==> src/rtl/usb_rx_bit_unstuff_pkg.sv <==
// Shared types and defaults for the USB receive bit-unstuff path.
package usb_rx_pkg;

  typedef enum logic [1:0] {
    IDLE,
    RUN,
    DROP,
    ERROR
  } unstuff_state_t;

  localparam int USB_MAX_ONES = 6;
  localparam int USB_BITCNT_W = 16;

endpackage

==> src/rtl/usb_rx_bit_unstuff_ones_run.sv <==
// Consecutive-ones counter; run_hit flags the bit that completes a run of MAX_ONES.
module usb_rx_ones_run
  import usb_rx_pkg::*;
#(
  parameter int MAX_ONES = USB_MAX_ONES
) (
  input  logic clock,
  input  logic reset_n,
  input  logic data_bit,
  input  logic valid,
  input  logic clear,
  output logic run_hit
);

  localparam int ONES_W = $clog2(MAX_ONES + 1);

  logic [ONES_W-1:0] ones;

  // Combinational so the FSM can enter DROP on the same edge the sixth one is accepted.
  assign run_hit = valid && data_bit && (ones == ONES_W'(MAX_ONES - 1));

  always_ff @(posedge clock or negedge reset_n) begin
    if (!reset_n) begin
      ones <= '0;
    end else if (clear) begin
      ones <= '0;
    end else if (valid) begin
      ones <= data_bit ? ones + ONES_W'(1) : '0;
    end
  end

endmodule

==> src/rtl/usb_rx_bit_unstuff.sv <==
// Receive bit unstuffer: drops the 0 after MAX_ONES ones, flags violations; 1-cycle latency.
// Optional USB_RX_UNSTUFF_STATS_EN adds stuff_cnt (stuffed bits removed this packet).
module usb_rx_bit_unstuff
  import usb_rx_pkg::*;
#(
  parameter int MAX_ONES = USB_MAX_ONES,
  parameter int CNT_W    = USB_BITCNT_W
) (
  input  logic             clock,
  input  logic             reset_n,
  input  logic             in_bit,
  input  logic             in_valid,
  input  logic             pkt_start,
  input  logic             pkt_end,
  output logic             out_bit,
  output logic             bs_sending,
  output logic             pkt_active,
  output logic             stuff_err,
  output logic [CNT_W-1:0] bit_cnt
`ifdef USB_RX_UNSTUFF_STATS_EN
  ,
  output logic [7:0]       stuff_cnt
`endif
);

  unstuff_state_t state, state_nxt;
  logic emit, drop_ok, violation;
  logic run_hit;
  logic ones_valid, ones_clear;

  assign ones_valid = (state == RUN) && in_valid && !pkt_start;
  assign ones_clear = pkt_start || ((state == DROP) && in_valid);

  usb_rx_ones_run #(.MAX_ONES(MAX_ONES)) u_ones_run (
    .clock    (clock),
    .reset_n  (reset_n),
    .data_bit (in_bit),
    .valid    (ones_valid),
    .clear    (ones_clear),
    .run_hit  (run_hit)
  );

  always_ff @(posedge clock or negedge reset_n) begin
    if (!reset_n) state <= IDLE;
    else          state <= state_nxt;
  end

  always_comb begin
    state_nxt = state;
    emit      = 1'b0;
    drop_ok   = 1'b0;
    violation = 1'b0;
    case (state)
      RUN: begin
        if (in_valid) begin
          emit = 1'b1;
          if (run_hit) state_nxt = DROP;
        end
      end
      DROP: begin
        if (in_valid) begin
          if (in_bit) begin
            violation = 1'b1;
            state_nxt = ERROR;
          end else begin
            drop_ok   = 1'b1;
            state_nxt = RUN;
          end
        end
      end
      default: ;
    endcase
    // The bit arriving with pkt_end is still processed; only the next state is overridden.
    if (pkt_end) state_nxt = IDLE;
    if (pkt_start) begin
      state_nxt = RUN;
      emit      = 1'b0;
      drop_ok   = 1'b0;
      violation = 1'b0;
    end
  end

  assign pkt_active = (state == RUN) || (state == DROP);

  always_ff @(posedge clock or negedge reset_n) begin
    if (!reset_n) begin
      out_bit    <= 1'b0;
      bs_sending <= 1'b0;
      stuff_err  <= 1'b0;
      bit_cnt    <= '0;
    end else begin
      out_bit    <= emit & in_bit;
      bs_sending <= emit;
      stuff_err  <= violation;
      if (pkt_start)                  bit_cnt <= '0;
      else if (emit && bit_cnt != '1) bit_cnt <= bit_cnt + CNT_W'(1);
    end
  end

`ifdef USB_RX_UNSTUFF_STATS_EN
  always_ff @(posedge clock or negedge reset_n) begin
    if (!reset_n)                         stuff_cnt <= 8'd0;
    else if (pkt_start)                   stuff_cnt <= 8'd0;
    else if (drop_ok && stuff_cnt != 8'hFF) stuff_cnt <= stuff_cnt + 8'd1;
  end
`endif

endmodule

==> config.mk <==
export PLATFORM = asap7
export DESIGN_NAME = usb_rx_bit_unstuff
export DESIGN_NICKNAME = d
export VERILOG_FILES = /design/src/rtl/usb_rx_bit_unstuff_pkg.sv /design/src/rtl/usb_rx_bit_unstuff_ones_run.sv /design/src/rtl/usb_rx_bit_unstuff.sv
export SDC_FILE = /design/constraint.sdc
export NUM_CORES = 1
export LEC_CHECK = 0
export ABC_AREA = 1
export CAP_MARGIN = 10
export CORE_ASPECT_RATIO = 2
export CORE_MARGIN = 2
export CORE_UTILIZATION = 52
export CORNER = BC
export DETAILED_ROUTE_END_ITERATION = 10
export DONT_BUFFER_PORTS = 1
export PLACE_DENSITY = 0.78
export SLEW_MARGIN = 20
export SYNTH_ARGS = -nofsm -noshare
export SYNTH_HDL_FRONTEND = slang
export SYNTH_SLANG_ARGS = --single-unit
==> constraint.sdc <==
# times in ps, capacitances in fF
create_clock -name clock -period 225 [get_ports clock]
set_input_delay 11.25 -clock clock [delete_from_list [all_inputs] [get_ports clock]]
set_output_delay 11.25 -clock clock [all_outputs]
set_load 2 [all_outputs]
==> summary.txt, run 1 <==
Job
  – Max capacitance violation total: 0

Floorplanning
  – Die height: between 10 and 15 µm
  – Starting density of the core: 55.02%
  – Width of the die: 8.929 µm
  – Row count: 35
  – Core area: 45.93 µm²
  – Total I/O pin count: 26
  – DIE AREA: 123.7 µm²

Final layout
  – Number of fill cells in the layout: about 270
  – Relative area change from synthesis to final layout: 17.54%
  – Antenna fix cells: 0
  – Number of non-filler instances in the completed layout: ~310
  – Final-stage net count: 249
  – Util after Layout: ~65%
  – Most frequent cells in the layout: 41 x NAND2x1_ASAP7_75t_R, 38 x NOR2x1_ASAP7_75t_R, 32 x INVx1_ASAP7_75t_R
  – Post-route design area: 29.70 µm²
  – Commonest non-fill, non-tap cell in the layout: NAND2x1_ASAP7_75t_R
  – Layout cell share with drive strength beyond 1: 18.18%

Run status
  – Result of the run: completed

Clock tree
  – Post-CTS setup buffer count: 0
  – Worst-Skew Late Latency: around 38 ps
  – Clock transition at path regs: 31 ps
  – Max clock buf depth: 2
  – H-tree lvl count: 1
  – Clock buffers created by TritonCTS: 3
  – CTS tree: done
  – CTS-repair resized insts: 0
  – Hold_buf cts: 12
  – Clock net sink count: 24
  – Root cell of the clock tree: BUFx2_ASAP7_75t_R

Synth
  – Portion of the post-synthesis area used by sequential elements: 36.01%
  – YS warnings: 1
  – Syn Area/Cell: roughly 0.13 µm²
  – Post-synth cell types: 20
  – Flip-flop and latch count after synthesis: 24
  – Number of instances in the synthesized netlist: 199
  – Mapped Area: ~25 µm²

Pwr
  – Combinational power share: between 20% and 30%
  – Cell-internal power: about 0.17 mW
  – Power density over the cells: around 9600 nW/µm²
  – Total net switching power: 0.1104 mW
  – Switching share of power: roughly 39%
  – Leakage power figure: 13.26 nW
  – Worst ir drop on vdd: ~3.3 mV
  – Portion of total power attributed to sequential cells: 42.0%
  – Clock network fraction of total power: 30.9%

Worst setup path
  – Start-to-end type of the worst setup path: reg2reg
  – CP required: 249 ps
  – Crit-path leading delay family: simple AND/OR/NAND/NOR gates
  – Cell chain of the critical path: NOR2x1, NAND2x1, NOR2x2, NAND2x1, AOI21x1, INVx4, OAI21x1
  – Kind of start point of the critical path: register
  – Maximum cell stage delay along the critical path: 60 ps
  – Library cell appearing most often on the critical path: NAND2x1_ASAP7_75t_R
  – Critical Path End Type: register
  – Worst-path maximum fanout: 8
  – Sum of buffers and inverters on the critical path: 1
  – Endpoint arrival time on the critical path: approximately 230 ps
  – Critical-path cell with the highest stage delay: DFFASRHQNx1_ASAP7_75t_R

Placement
  – Placer Congestion: 0.5411
  – Instance area at placement: 28.29 µm²
  – Post-placement cell count: 294
  – DPL Wire Length: 381.2 µm
  – Post-place setup slack: 25.12 ps
  – Count of buffers inserted at the top-level ports: 0

Timing
  – Peak Freq: 4906 MHz
  – Slew margin rel.: 75.06%
  – Worst setup slack after layout: ~21 ps
  – Hold Vio Cnt, Final: 0
  – Setup total negative slack: 0 ps
  – Unrepaired setup endpoints after global routing: no
  – Setup clock skew after layout: 4.074 ps
  – Final Setup Violations: 0
  – Worst slew pin tran: 79.81 ps
  – Ratio of final minimum period to clock period: 90.59%
  – Shortest period the worst path allows: approximately 200 ps
  – Number of max-slew violations in the final report: 0

Global route
  – Wire length of the first global-routing pass: between 700 and 800 µm
  – Overall track demand over capacity in global routing: 4.859%
  – Number of global-route vias before repair: 1635
  – Residual overflow from global routing: 0
  – Maximum number of pins on one net before global-route repair: 25

Route
  – Detailed-route wire length: 466 µm
  – Post-route DRC violation count: 0
  – Vias: 1640
  – M2 routed wirelength after detailed routing: 133 µm
  – Detailed-route vias per instance: around 5.3
  – Post-route ant nets: 0
  – M3 wire len: between 200 and 300 µm
  – Violation count after the first detailed-routing iteration: 32
  – Routed length on M4: between 30 and 40 µm
  – Detailed-router iteration count before antenna repair: 2
  – Final routed wire length divided by cell count: between 1 and 1.5 µm

Hold path
  – Min-Delay Path Class: in2async
## worst min-delay path: cells and delay by family
| kind | cells | cell delay [ps] |
|---|---|---|
| buffers and inverters | 3 | 58 |
## layer usage
metal	global-route usage, %	part of all wire [%]
M7	0	0
M6	0	0
M5	1.663	3.6
M4	1.399	6.7
M3	11.63	61
M2	8.472	29
## power by group through the flow
stage / sequential [mW] / clock [mW] / combinational (mW)
after CTS: 0.120 / 0.0901 / 0.0769
after global placement: 0.123 / 0 / 0.0668
final: 0.120 / 0.0880 / 0.0771
after detailed placement: 0.123 / 0 / 0.0670
after global routing: 0.120 / 0.0960 / 0.0813
after floorplan: 0.122 / 0 / 0.0628
## logic make-up (layout without fill, tap and decap cells)
logic type                count (synthesis)  after routing  synth area share [%]
DFF                                      24             24                 36.01
and+or+nand+nor                          99             99                 37.28
AOI/OAI and AO/OA                        30             30                 13.39
xor gates and xnor gates                  8              8                 5.078
buffers and inverters                    37             57                 8.078
other                                     1             24                0.1731
## stage by stage
step	total power, mW	hold slack, ps
floorplan	0.1851	-5.654
CTS	0.2866	0.8333
global route	0.2976	2.647
finish	0.2847	3.565
detailed placement	0.1898	-4.884
global placement	0.1895	-4.891
## synthesized netlist by cell type
library cell,n,area (µm²)
AND3x1_ASAP7_75t_R,5,0.4374
NOR2x2_ASAP7_75t_R,6,0.8748
NOR2x1_ASAP7_75t_R,38,3.324
BUFx4f_ASAP7_75t_R,1,0.1166
NAND2x1_ASAP7_75t_R,41,3.587
AOI211x1_ASAP7_75t_R,1,0.1750
BUFx6f_ASAP7_75t_R,3,0.4374
XNOR2x2_ASAP7_75t_R,1,0.1604
OR2x2_ASAP7_75t_R,1,0.08748
TIEHIx1_ASAP7_75t_R,1,0.04374
DFFASRHQNx1_ASAP7_75t_R,24,9.098
AO21x1_ASAP7_75t_R,6,0.5249
NAND3x1_ASAP7_75t_R,4,0.6415
INVx1_ASAP7_75t_R,32,1.400
XOR2x2_ASAP7_75t_R,7,1.123
AND2x2_ASAP7_75t_R,2,0.1750
INVx4_ASAP7_75t_R,1,0.08748
AOI21x1_ASAP7_75t_R,11,1.283
NAND2x2_ASAP7_75t_R,2,0.2916
OAI21x1_ASAP7_75t_R,12,1.400
## registers in the layout, indices dropped and copies added, names as in the netlist
name             count
bit_cnt             16
u_ones_run.ones      3
state                2
bs_sending           1
out_bit              1
stuff_err            1
## cell type report
| cell class | count | area, µm² | area share, % |
|---|---|---|---|
| Multi-Input combinational cell | 137 | 14.08 | 47.42 |
| Sequential cell | 24 | 9.098 | 30.63 |
| Tap cell | 70 | 2.041 | 6.873 |
| Timing Repair Buffer | 20 | 1.545 | 5.204 |
| Inverter | 33 | 1.487 | 5.007 |
| Tie cell | 24 | 1.050 | 3.535 |
| Clock buffer | 4 | 0.3937 | 1.325 |
## worst paths after layout
path	slack, ps	end	startpoint	depth (start not counted)
max in group asynchronous	201	bit_cnt[8]$_DFFE_PN0P_	reset_n	3
setup / recovery	21	bit_cnt[5]$_DFFE_PN0P_	bit_cnt[6]$_DFFE_PN0P_	7
min in group clock	9	out_bit$_DFF_PN0_	in_valid	4
hold / removal	4	bit_cnt[13]$_DFFE_PN0P_	reset_n	3
hold reg to reg	42	bit_cnt[2]$_DFFE_PN0P_	bit_cnt[2]$_DFFE_PN0P_	1
setup reg to reg	21	bit_cnt[5]$_DFFE_PN0P_	bit_cnt[6]$_DFFE_PN0P_	7
No activity file was read; power rests on OpenSTA's default activity.
==> inputs of run 2 (changes only) <==
--- a/config.mk
+++ b/config.mk
@@ -9,11 +9,11 @@
 export CAP_MARGIN = 10
 export CORE_ASPECT_RATIO = 2
 export CORE_MARGIN = 2
-export CORE_UTILIZATION = 52
+export CORE_UTILIZATION = 40
 export CORNER = BC
 export DETAILED_ROUTE_END_ITERATION = 10
 export DONT_BUFFER_PORTS = 1
-export PLACE_DENSITY = 0.78
+export PLACE_DENSITY = 0.65
 export SLEW_MARGIN = 20
 export SYNTH_ARGS = -nofsm -noshare
 export SYNTH_HDL_FRONTEND = slang
==> run 2 against run 1 <==
  * Non-clock buffer count shrank 1
  * Cell count is 3.5% higher
  * Core utilization shrank 16 points
  * Design area is 1.3% higher
  * Die area grew 18%
  * Highest routed layer unchanged
  * Wire length is 6.4% higher
  * Via count grew 0.73%
==> summary.txt, run 2 (same netlist as run 1, synthesis figures left out) <==
Clock tree
  – Hold_buf cts: 12 (unchanged)
  – Post-CTS setup buffer count: 0 (unchanged)
  – CTS tree: done (unchanged)
  – Clock net sink count: 24 (unchanged)
  – H-tree lvl count: 1 (unchanged)
  – CTS-repair resized insts: 0 (unchanged)
  – Worst-Skew Late Latency: 41 ps (was 38 ps)
  – Max clock buf depth: 2 (unchanged)
  – Root cell of the clock tree: BUFx4_ASAP7_75t_R (was BUFx2_ASAP7_75t_R)
  – Clock buffers created by TritonCTS: 3 (unchanged)
  – Clock transition at path regs: 20 ps (was 31 ps)

Timing
  – Ratio of final minimum period to clock period: 90.42% (was 90.59%)
  – Smallest hold slack: 1.186 ps (was 3.565 ps)
  – Shortest period the worst path allows: 203.4 ps (was 203.8 ps)
  – Final Setup Violations: 0 (unchanged)
  – Peak Freq: 4916 MHz (was 4906 MHz)
  – Worst slew pin tran: 84.04 ps (was 79.81 ps)
  – Hold Vio Cnt, Final: 0 (unchanged)
  – Setup clock skew after layout: 2.781 ps (was 4.074 ps)
  – Setup total negative slack: 0 ps (unchanged)
  – Unrepaired setup endpoints after global routing: no (unchanged)
  – Number of max-slew violations in the final report: 0 (unchanged)
  – Slew margin rel.: 73.74% (was 75.06%)

Floorplanning
  – Die height: 15.24 µm (was 13.86 µm)
  – DIE AREA: 146.6 µm² (was 123.7 µm²)
  – Row count: 41 (was 35)
  – Starting density of the core: 41.04% (was 55.02%)
  – Total I/O pin count: 26 (unchanged)
  – Width of the die: 9.619 µm (was 8.929 µm)
  – Core area: 61.57 µm² (was 45.93 µm²)

Final layout
  – Most frequent cells in the layout: 41 x NAND2x1_ASAP7_75t_R, 38 x NOR2x1_ASAP7_75t_R, 32 x INVx1_ASAP7_75t_R (unchanged)
  – Layout cell share with drive strength beyond 1: 17.84% (was 18.18%)
  – Biggest register: bit_cnt (unchanged)
  – Final-stage net count: 248 (was 249)
  – Max reg flops: 16 (unchanged)
  – Post-route design area: 30.08 µm² (was 29.70 µm²)
  – Registers with the highest flip-flop counts: bit_cnt: 16 flops, u_ones_run.ones: 3 flops, state: 2 flops (unchanged)
  – Util after Layout: 48.85% (was 64.67%)
  – Relative area change from synthesis to final layout: 19.04% (was 17.54%)
  – Antenna fix cells: 0 (unchanged)
  – Number of fill cells in the layout: 364 (was 272)
  – Commonest non-fill, non-tap cell in the layout: NAND2x1_ASAP7_75t_R (unchanged)

Hold path
  – Start point of the worst hold path: pkt_end
  – Destination of the worst hold path: state[0]$_DFFE_PN0P_
  – Min-Delay Path Class: in2reg (was in2async)
  – Hold path cells: 5

Pwr
  – Power density over the cells: 9961 nW/µm² (was 9585 nW/µm²)
  – Leakage power figure: 13.43 nW (was 13.26 nW)
  – Worst ir drop on vdd: 4.850 mV (was 3.323 mV)

Route
  – Violation count after the first detailed-routing iteration: 53 (was 32)
  – M3 wire len: 306 µm (was 283 µm)
  – Vias: 1652 (was 1640)
  – Routed length on M4: 20 µm (was 31 µm)
  – Detailed-route wire length: 496 µm (was 466 µm)
  – M2 routed wirelength after detailed routing: 145 µm (was 133 µm)
  – Detailed-route vias per instance: 5.115 (was 5.256)
  – Post-route ant nets: 0 (unchanged)
  – Detailed-router iteration count before antenna repair: 2 (unchanged)
  – Final routed wire length divided by cell count: 1.536 µm (was 1.494 µm)
  – Post-route DRC violation count: 0 (unchanged)

Worst setup path
  – Kind of start point of the critical path: register (unchanged)
  – Flop-to-flop setup slack: 22 ps (was 21 ps)
  – FF-to-FF path depth: 7 (unchanged)
  – Critical Path End Type: register (unchanged)
  – Worst R2R End: bit_cnt[0]$_DFFE_PN0P_ (was bit_cnt[5]$_DFFE_PN0P_)
  – Start-to-end type of the worst setup path: reg2reg (unchanged)
  – Critical register-to-register path startpoint: bit_cnt[1]$_DFFE_PN0P_ (was bit_cnt[6]$_DFFE_PN0P_)
  – Maximum cell stage delay along the critical path: 59 ps (was 60 ps)
  – Endpoint arrival time on the critical path: 241 ps (was 227 ps)
  – Cell chain of the critical path: NOR2x2, NAND2x2, NOR2x2, NAND2x1, AOI21x1, INVx4, AOI21x1 (was NOR2x1, NAND2x1, NOR2x2, NAND2x1, AOI21x1, INVx4, OAI21x1)
  – CP required: 262 ps (was 249 ps)
  – Worst-path maximum fanout: 8 (unchanged)
  – Critical-path cell with the highest stage delay: DFFASRHQNx1_ASAP7_75t_R (unchanged)

Placement
  – Instance area at placement: 28.72 µm² (was 28.29 µm²)
  – Placer Congestion: 0.4929 (was 0.5411)
  – DPL Wire Length: 417.2 µm (was 381.2 µm)
  – Count of buffers inserted at the top-level ports: 0 (unchanged)

Global route
  – Maximum number of pins on one net before global-route repair: 25 (unchanged)
  – Residual overflow from global routing: 0 (unchanged)
  – Wire length of the first global-routing pass: 807 µm (was 782 µm)
  – Number of global-route vias before repair: 1697 (was 1635)
  – Overall track demand over capacity in global routing: 4.378% (was 4.859%)

Job
  – Max capacitance violation total: 0 (unchanged)

Run status
  – Result of the run: completed (unchanged)
==> run 2: changes by cell type in the layout (fill, tap and decap cells not counted), sizes merged <==
cell  change
BUF       -1
==> run 2: stage by stage <==
stage | setup WS [ps] | power [mW] | std cells
after detailed placement | 22.99 | 0.1906 | 307
after floorplan | 30.88 | 0.1851 | 222
final | 21.56 | 0.2996 | 323
after CTS | 21.36 | 0.3027 | 323
after global routing | 12.38 | 0.3101 | 323
after global placement | 25.75 | 0.1897 | 307
==> run 2: worst max path at each step <==
stage	start	endpoint	slack [ps]	cells past startpoint
after CTS	bit_cnt[1]$_DFFE_PN0P_	bit_cnt[0]$_DFFE_PN0P_	21	7
after detailed placement	bit_cnt[1]$_DFFE_PN0P_	bit_cnt[0]$_DFFE_PN0P_	23	7
final	bit_cnt[1]$_DFFE_PN0P_	bit_cnt[0]$_DFFE_PN0P_	22	7
after floorplan	bit_cnt[1]$_DFFE_PN0P_	bit_cnt[10]$_DFFE_PN0P_	31	7
after global placement	bit_cnt[9]$_DFFE_PN0P_	bit_cnt[1]$_DFFE_PN0P_	26	7
after global routing	bit_cnt[1]$_DFFE_PN0P_	bit_cnt[0]$_DFFE_PN0P_	12	7
==> run 2: area by class of cell <==
class                      count  area, µm²  area share [%]
sequential                    24      9.098           30.25
inverter                      33      1.487           4.944
clock buffer                   4     0.4811           1.600
timing repair buffer          19      1.487           4.944
multi-input combinational    137      14.08           46.83
tap                           82      2.391           7.950
tie                           24      1.050           3.490
==> run 2: where the power goes <==
part           switching (mW)  internal [mW]
Combinational          0.0490         0.0279
Sequential             0.0117          0.108
Clock                  0.0511         0.0522
Total                   0.112          0.188
==> run 2: routing by layer <==
metal  GRT usage (%)  share of wire [%]  up-vias
M1                 -                  -      658
M7                 0                  0        -
M2             7.437                 29      919
M3             10.85                 62       52
M4            0.8499                4.0       23
M5             1.620                4.6        0
M6                 0                  0        0
==> run 2: critical path: cells and delay by family (launching register included) <==
family,cells,cell delay (ps)
AND/OR/NAND/NOR,4,81
flip-flops,1,59
AO/OA/AOI/OAI,2,34
buffers and inverters,1,20
==> inputs of run 3 (changes only) <==
--- a/config.mk
+++ b/config.mk
@@ -7,7 +7,7 @@
 export LEC_CHECK = 0
 export ABC_AREA = 1
 export CAP_MARGIN = 10
-export CORE_ASPECT_RATIO = 2
+export CORE_ASPECT_RATIO = 1.25
 export CORE_MARGIN = 2
 export CORE_UTILIZATION = 40
 export CORNER = BC
==> run 3 against run 2 <==
  * Sequential share of layout area is 0.63 points higher
  * Core utilization is 0.27 points lower
  * Flip-flop and latch count stayed put
  * Sequential power hardly changed
  * Die area is 2.4% lower
  * Wire length is 8.7% lower
  * Count of clock-buffer cells in the layout stayed put
  * Clock power is 13% lower
  * Global-route usage is 0.35 points lower
  * Largest cell class unchanged
==> summary.txt, run 3 (same netlist as run 1, synthesis figures left out) <==
Run status
  – Result of the run: completed (unchanged)

Floorplanning
  – Die height: 12.89 µm (was 15.24 µm)
  – Width of the die: 11.11 µm (was 9.619 µm)
  – Starting density of the core: 41.66% (was 41.04%)
  – Row count: 32 (was 41)
  – Core area: 60.65 µm² (was 61.57 µm²)
  – Total I/O pin count: 26 (unchanged)
  – DIE AREA: 143.1 µm² (was 146.6 µm²)

Route
  – Post-route DRC violation count: 0 (unchanged)
  – Detailed-router iteration count before antenna repair: 2 (unchanged)
  – M3 wire len: 224 µm (was 306 µm)
  – Routed length on M4: 36 µm (was 20 µm)
  – Vias: 1616 (was 1652)
  – Post-route ant nets: 0 (unchanged)
  – Final routed wire length divided by cell count: 1.485 µm (was 1.536 µm)
  – M2 routed wirelength after detailed routing: 174 µm (was 145 µm)
  – Detailed-route wire length: 453 µm (was 496 µm)
  – Detailed-route vias per instance: 5.298 (was 5.115)
  – Violation count after the first detailed-routing iteration: 44 (was 53)

Final layout
  – Relative area change from synthesis to final layout: 16.62% (was 19.04%)
  – Final-stage net count: 248 (unchanged)
  – Registers with the highest flip-flop counts: bit_cnt: 16 flops, u_ones_run.ones: 3 flops, state: 2 flops (unchanged)
  – Antenna fix cells: 0 (unchanged)
  – Area of the multi-input gates: 14.08 µm² (unchanged)
  – FF/Latch Area: 9.098 µm² (unchanged)
  – Number of non-filler instances in the completed layout: 305 (was 323)
  – Most frequent cells in the layout: 41 x NAND2x1_ASAP7_75t_R, 38 x NOR2x1_ASAP7_75t_R, 32 x INVx1_ASAP7_75t_R (unchanged)
  – Biggest register: bit_cnt (unchanged)
  – Max reg flops: 16 (unchanged)
  – Number of fill cells in the layout: 344 (was 364)
  – Commonest non-fill, non-tap cell in the layout: NAND2x1_ASAP7_75t_R (unchanged)
  – Layout cell share with drive strength beyond 1: 17.84% (unchanged)

Global route
  – Overall track demand over capacity in global routing: 4.023% (was 4.378%)
  – Maximum number of pins on one net before global-route repair: 25 (unchanged)
  – Number of global-route vias before repair: 1591 (was 1697)
  – Residual overflow from global routing: 0 (unchanged)
  – Wire length of the first global-routing pass: 753 µm (was 807 µm)

Clock tree
  – Clock net sink count: 24 (unchanged)
  – Clock transition at path regs: 32 ps (was 20 ps)
  – Root cell of the clock tree: BUFx2_ASAP7_75t_R (was BUFx4_ASAP7_75t_R)
  – Clock buffers created by TritonCTS: 3 (unchanged)
  – H-tree lvl count: 1 (unchanged)
  – Hold_buf cts: 12 (unchanged)
  – CTS-repair resized insts: 0 (unchanged)
  – Post-CTS setup buffer count: 0 (unchanged)
  – Max clock buf depth: 2 (unchanged)
  – CTS tree: done (unchanged)
  – Worst-Skew Late Latency: 38 ps (was 41 ps)

Timing
  – Slew margin rel.: 74.16% (was 73.74%)
  – Hold Vio Cnt, Final: 0 (unchanged)
  – Ratio of final minimum period to clock period: 92.21% (was 90.42%)
  – Final Setup Violations: 0 (unchanged)
  – Number of max-slew violations in the final report: 0 (unchanged)
  – Worst slew pin tran: 82.68 ps (was 84.04 ps)
  – Unrepaired setup endpoints after global routing: no (unchanged)
  – Peak Freq: 4820 MHz (was 4916 MHz)
  – Shortest period the worst path allows: 207.5 ps (was 203.4 ps)
  – Worst setup slack after layout: 17.52 ps (was 21.56 ps)
  – Setup clock skew after layout: 4.112 ps (was 2.781 ps)
  – Setup total negative slack: 0 ps (unchanged)

Pwr
  – Power density over the cells: 9723 nW/µm² (was 9961 nW/µm²)
  – Worst ir drop on vdd: 2.509 mV (was 4.850 mV)
  – Leakage power figure: 13.24 nW (was 13.43 nW)

Placement
  – Post-place setup slack: 23.97 ps (was 22.99 ps)
  – DPL Wire Length: 355.3 µm (was 417.2 µm)
  – Count of buffers inserted at the top-level ports: 0 (unchanged)
  – Post-placement cell count: 289 (was 307)
  – Placer Congestion: 0.5041 (was 0.4929)

Hold path
  – Hold path cells: 5 (unchanged)
  – Min-Delay Path Class: in2reg (unchanged)

Worst setup path
  – Endpoint arrival time on the critical path: 231 ps (was 241 ps)
  – Kind of start point of the critical path: register (unchanged)
  – CP required: 248 ps (was 262 ps)
  – Worst-path maximum fanout: 8 (unchanged)
  – Start-to-end type of the worst setup path: reg2reg (unchanged)
  – Critical Path End Type: register (unchanged)
  – FF-to-FF path depth: 7 (unchanged)

Job
  – Max capacitance violation total: 0 (unchanged)
run 3: routing by layer:
layer / up-vias / global-route usage, % / part of all wire (%)
M1: 658 / - / -
M2: 894 / 8.245 / 38
M3: 48 / 8.194 / 49
M4: 16 / 1.657 / 7.9
M5: 0 / 1.411 / 3.8
M6: 0 / 0 / 0
M7: - / 0 / 0
run 3: power by group:
| part | leakage (nW) | switching (mW) | internal, mW | total, mW |
|---|---|---|---|---|
| Combinational | 10.5 | 0.0496 | 0.0287 | 0.0783 |
| Sequential | 2.46 | 0.0112 | 0.108 | 0.119 |
| Clock | 0.283 | 0.0511 | 0.0384 | 0.0894 |
| Total | 13.2 | 0.112 | 0.175 | 0.286 |
run 3: per-stage QoR:
step	utilization, %	hold WS, ps	power, mW	area, µm²
floorplan	-	-5.654	0.1851	26.27
global placement	46.49	-4.928	0.1908	28.20
detailed placement	46.49	-4.697	0.1913	28.20
CTS	48.58	1.443	0.2897	29.47
global route	48.58	1.683	0.2980	29.47
finish	48.58	2.553	0.2865	29.47
run 3: cell type report:
cell class | instances | share of cell area [%]
tie cells | 24 | 3.563
repair buffers | 19 | 5.047
well taps | 64 | 6.333
inverters | 33 | 5.047
clock buffers | 4 | 1.336
flip-flops and latches | 24 | 30.88
multi-input cells | 137 | 47.80
run 3: critical path, stage by stage, from the launching register on:
cell	delay [ps]
DFFASRHQNx1_ASAP7_75t_R	62
NOR2x2_ASAP7_75t_R	18
NAND2x2_ASAP7_75t_R	15
NOR2x2_ASAP7_75t_R	19
NAND2x1_ASAP7_75t_R	13
AOI21x1_ASAP7_75t_R	32
INVx4_ASAP7_75t_R	19
OAI21x1_ASAP7_75t_R	12
run 3: final timing paths:
path | from | end | slack [ps]
worst min-delay path | pkt_end | state[1]$_DFFE_PN0P_ | 3
min in group asynchronous | reset_n | bit_cnt[13]$_DFFE_PN0P_ | 4
worst max-delay path | bit_cnt[1]$_DFFE_PN0P_ | bit_cnt[5]$_DFFE_PN0P_ | 18
worst max register to register | bit_cnt[1]$_DFFE_PN0P_ | bit_cnt[5]$_DFFE_PN0P_ | 18
worst min register to register | bit_cnt[2]$_DFFE_PN0P_ | bit_cnt[2]$_DFFE_PN0P_ | 43
max in group asynchronous | reset_n | bit_cnt[5]$_DFFE_PN0P_ | 199
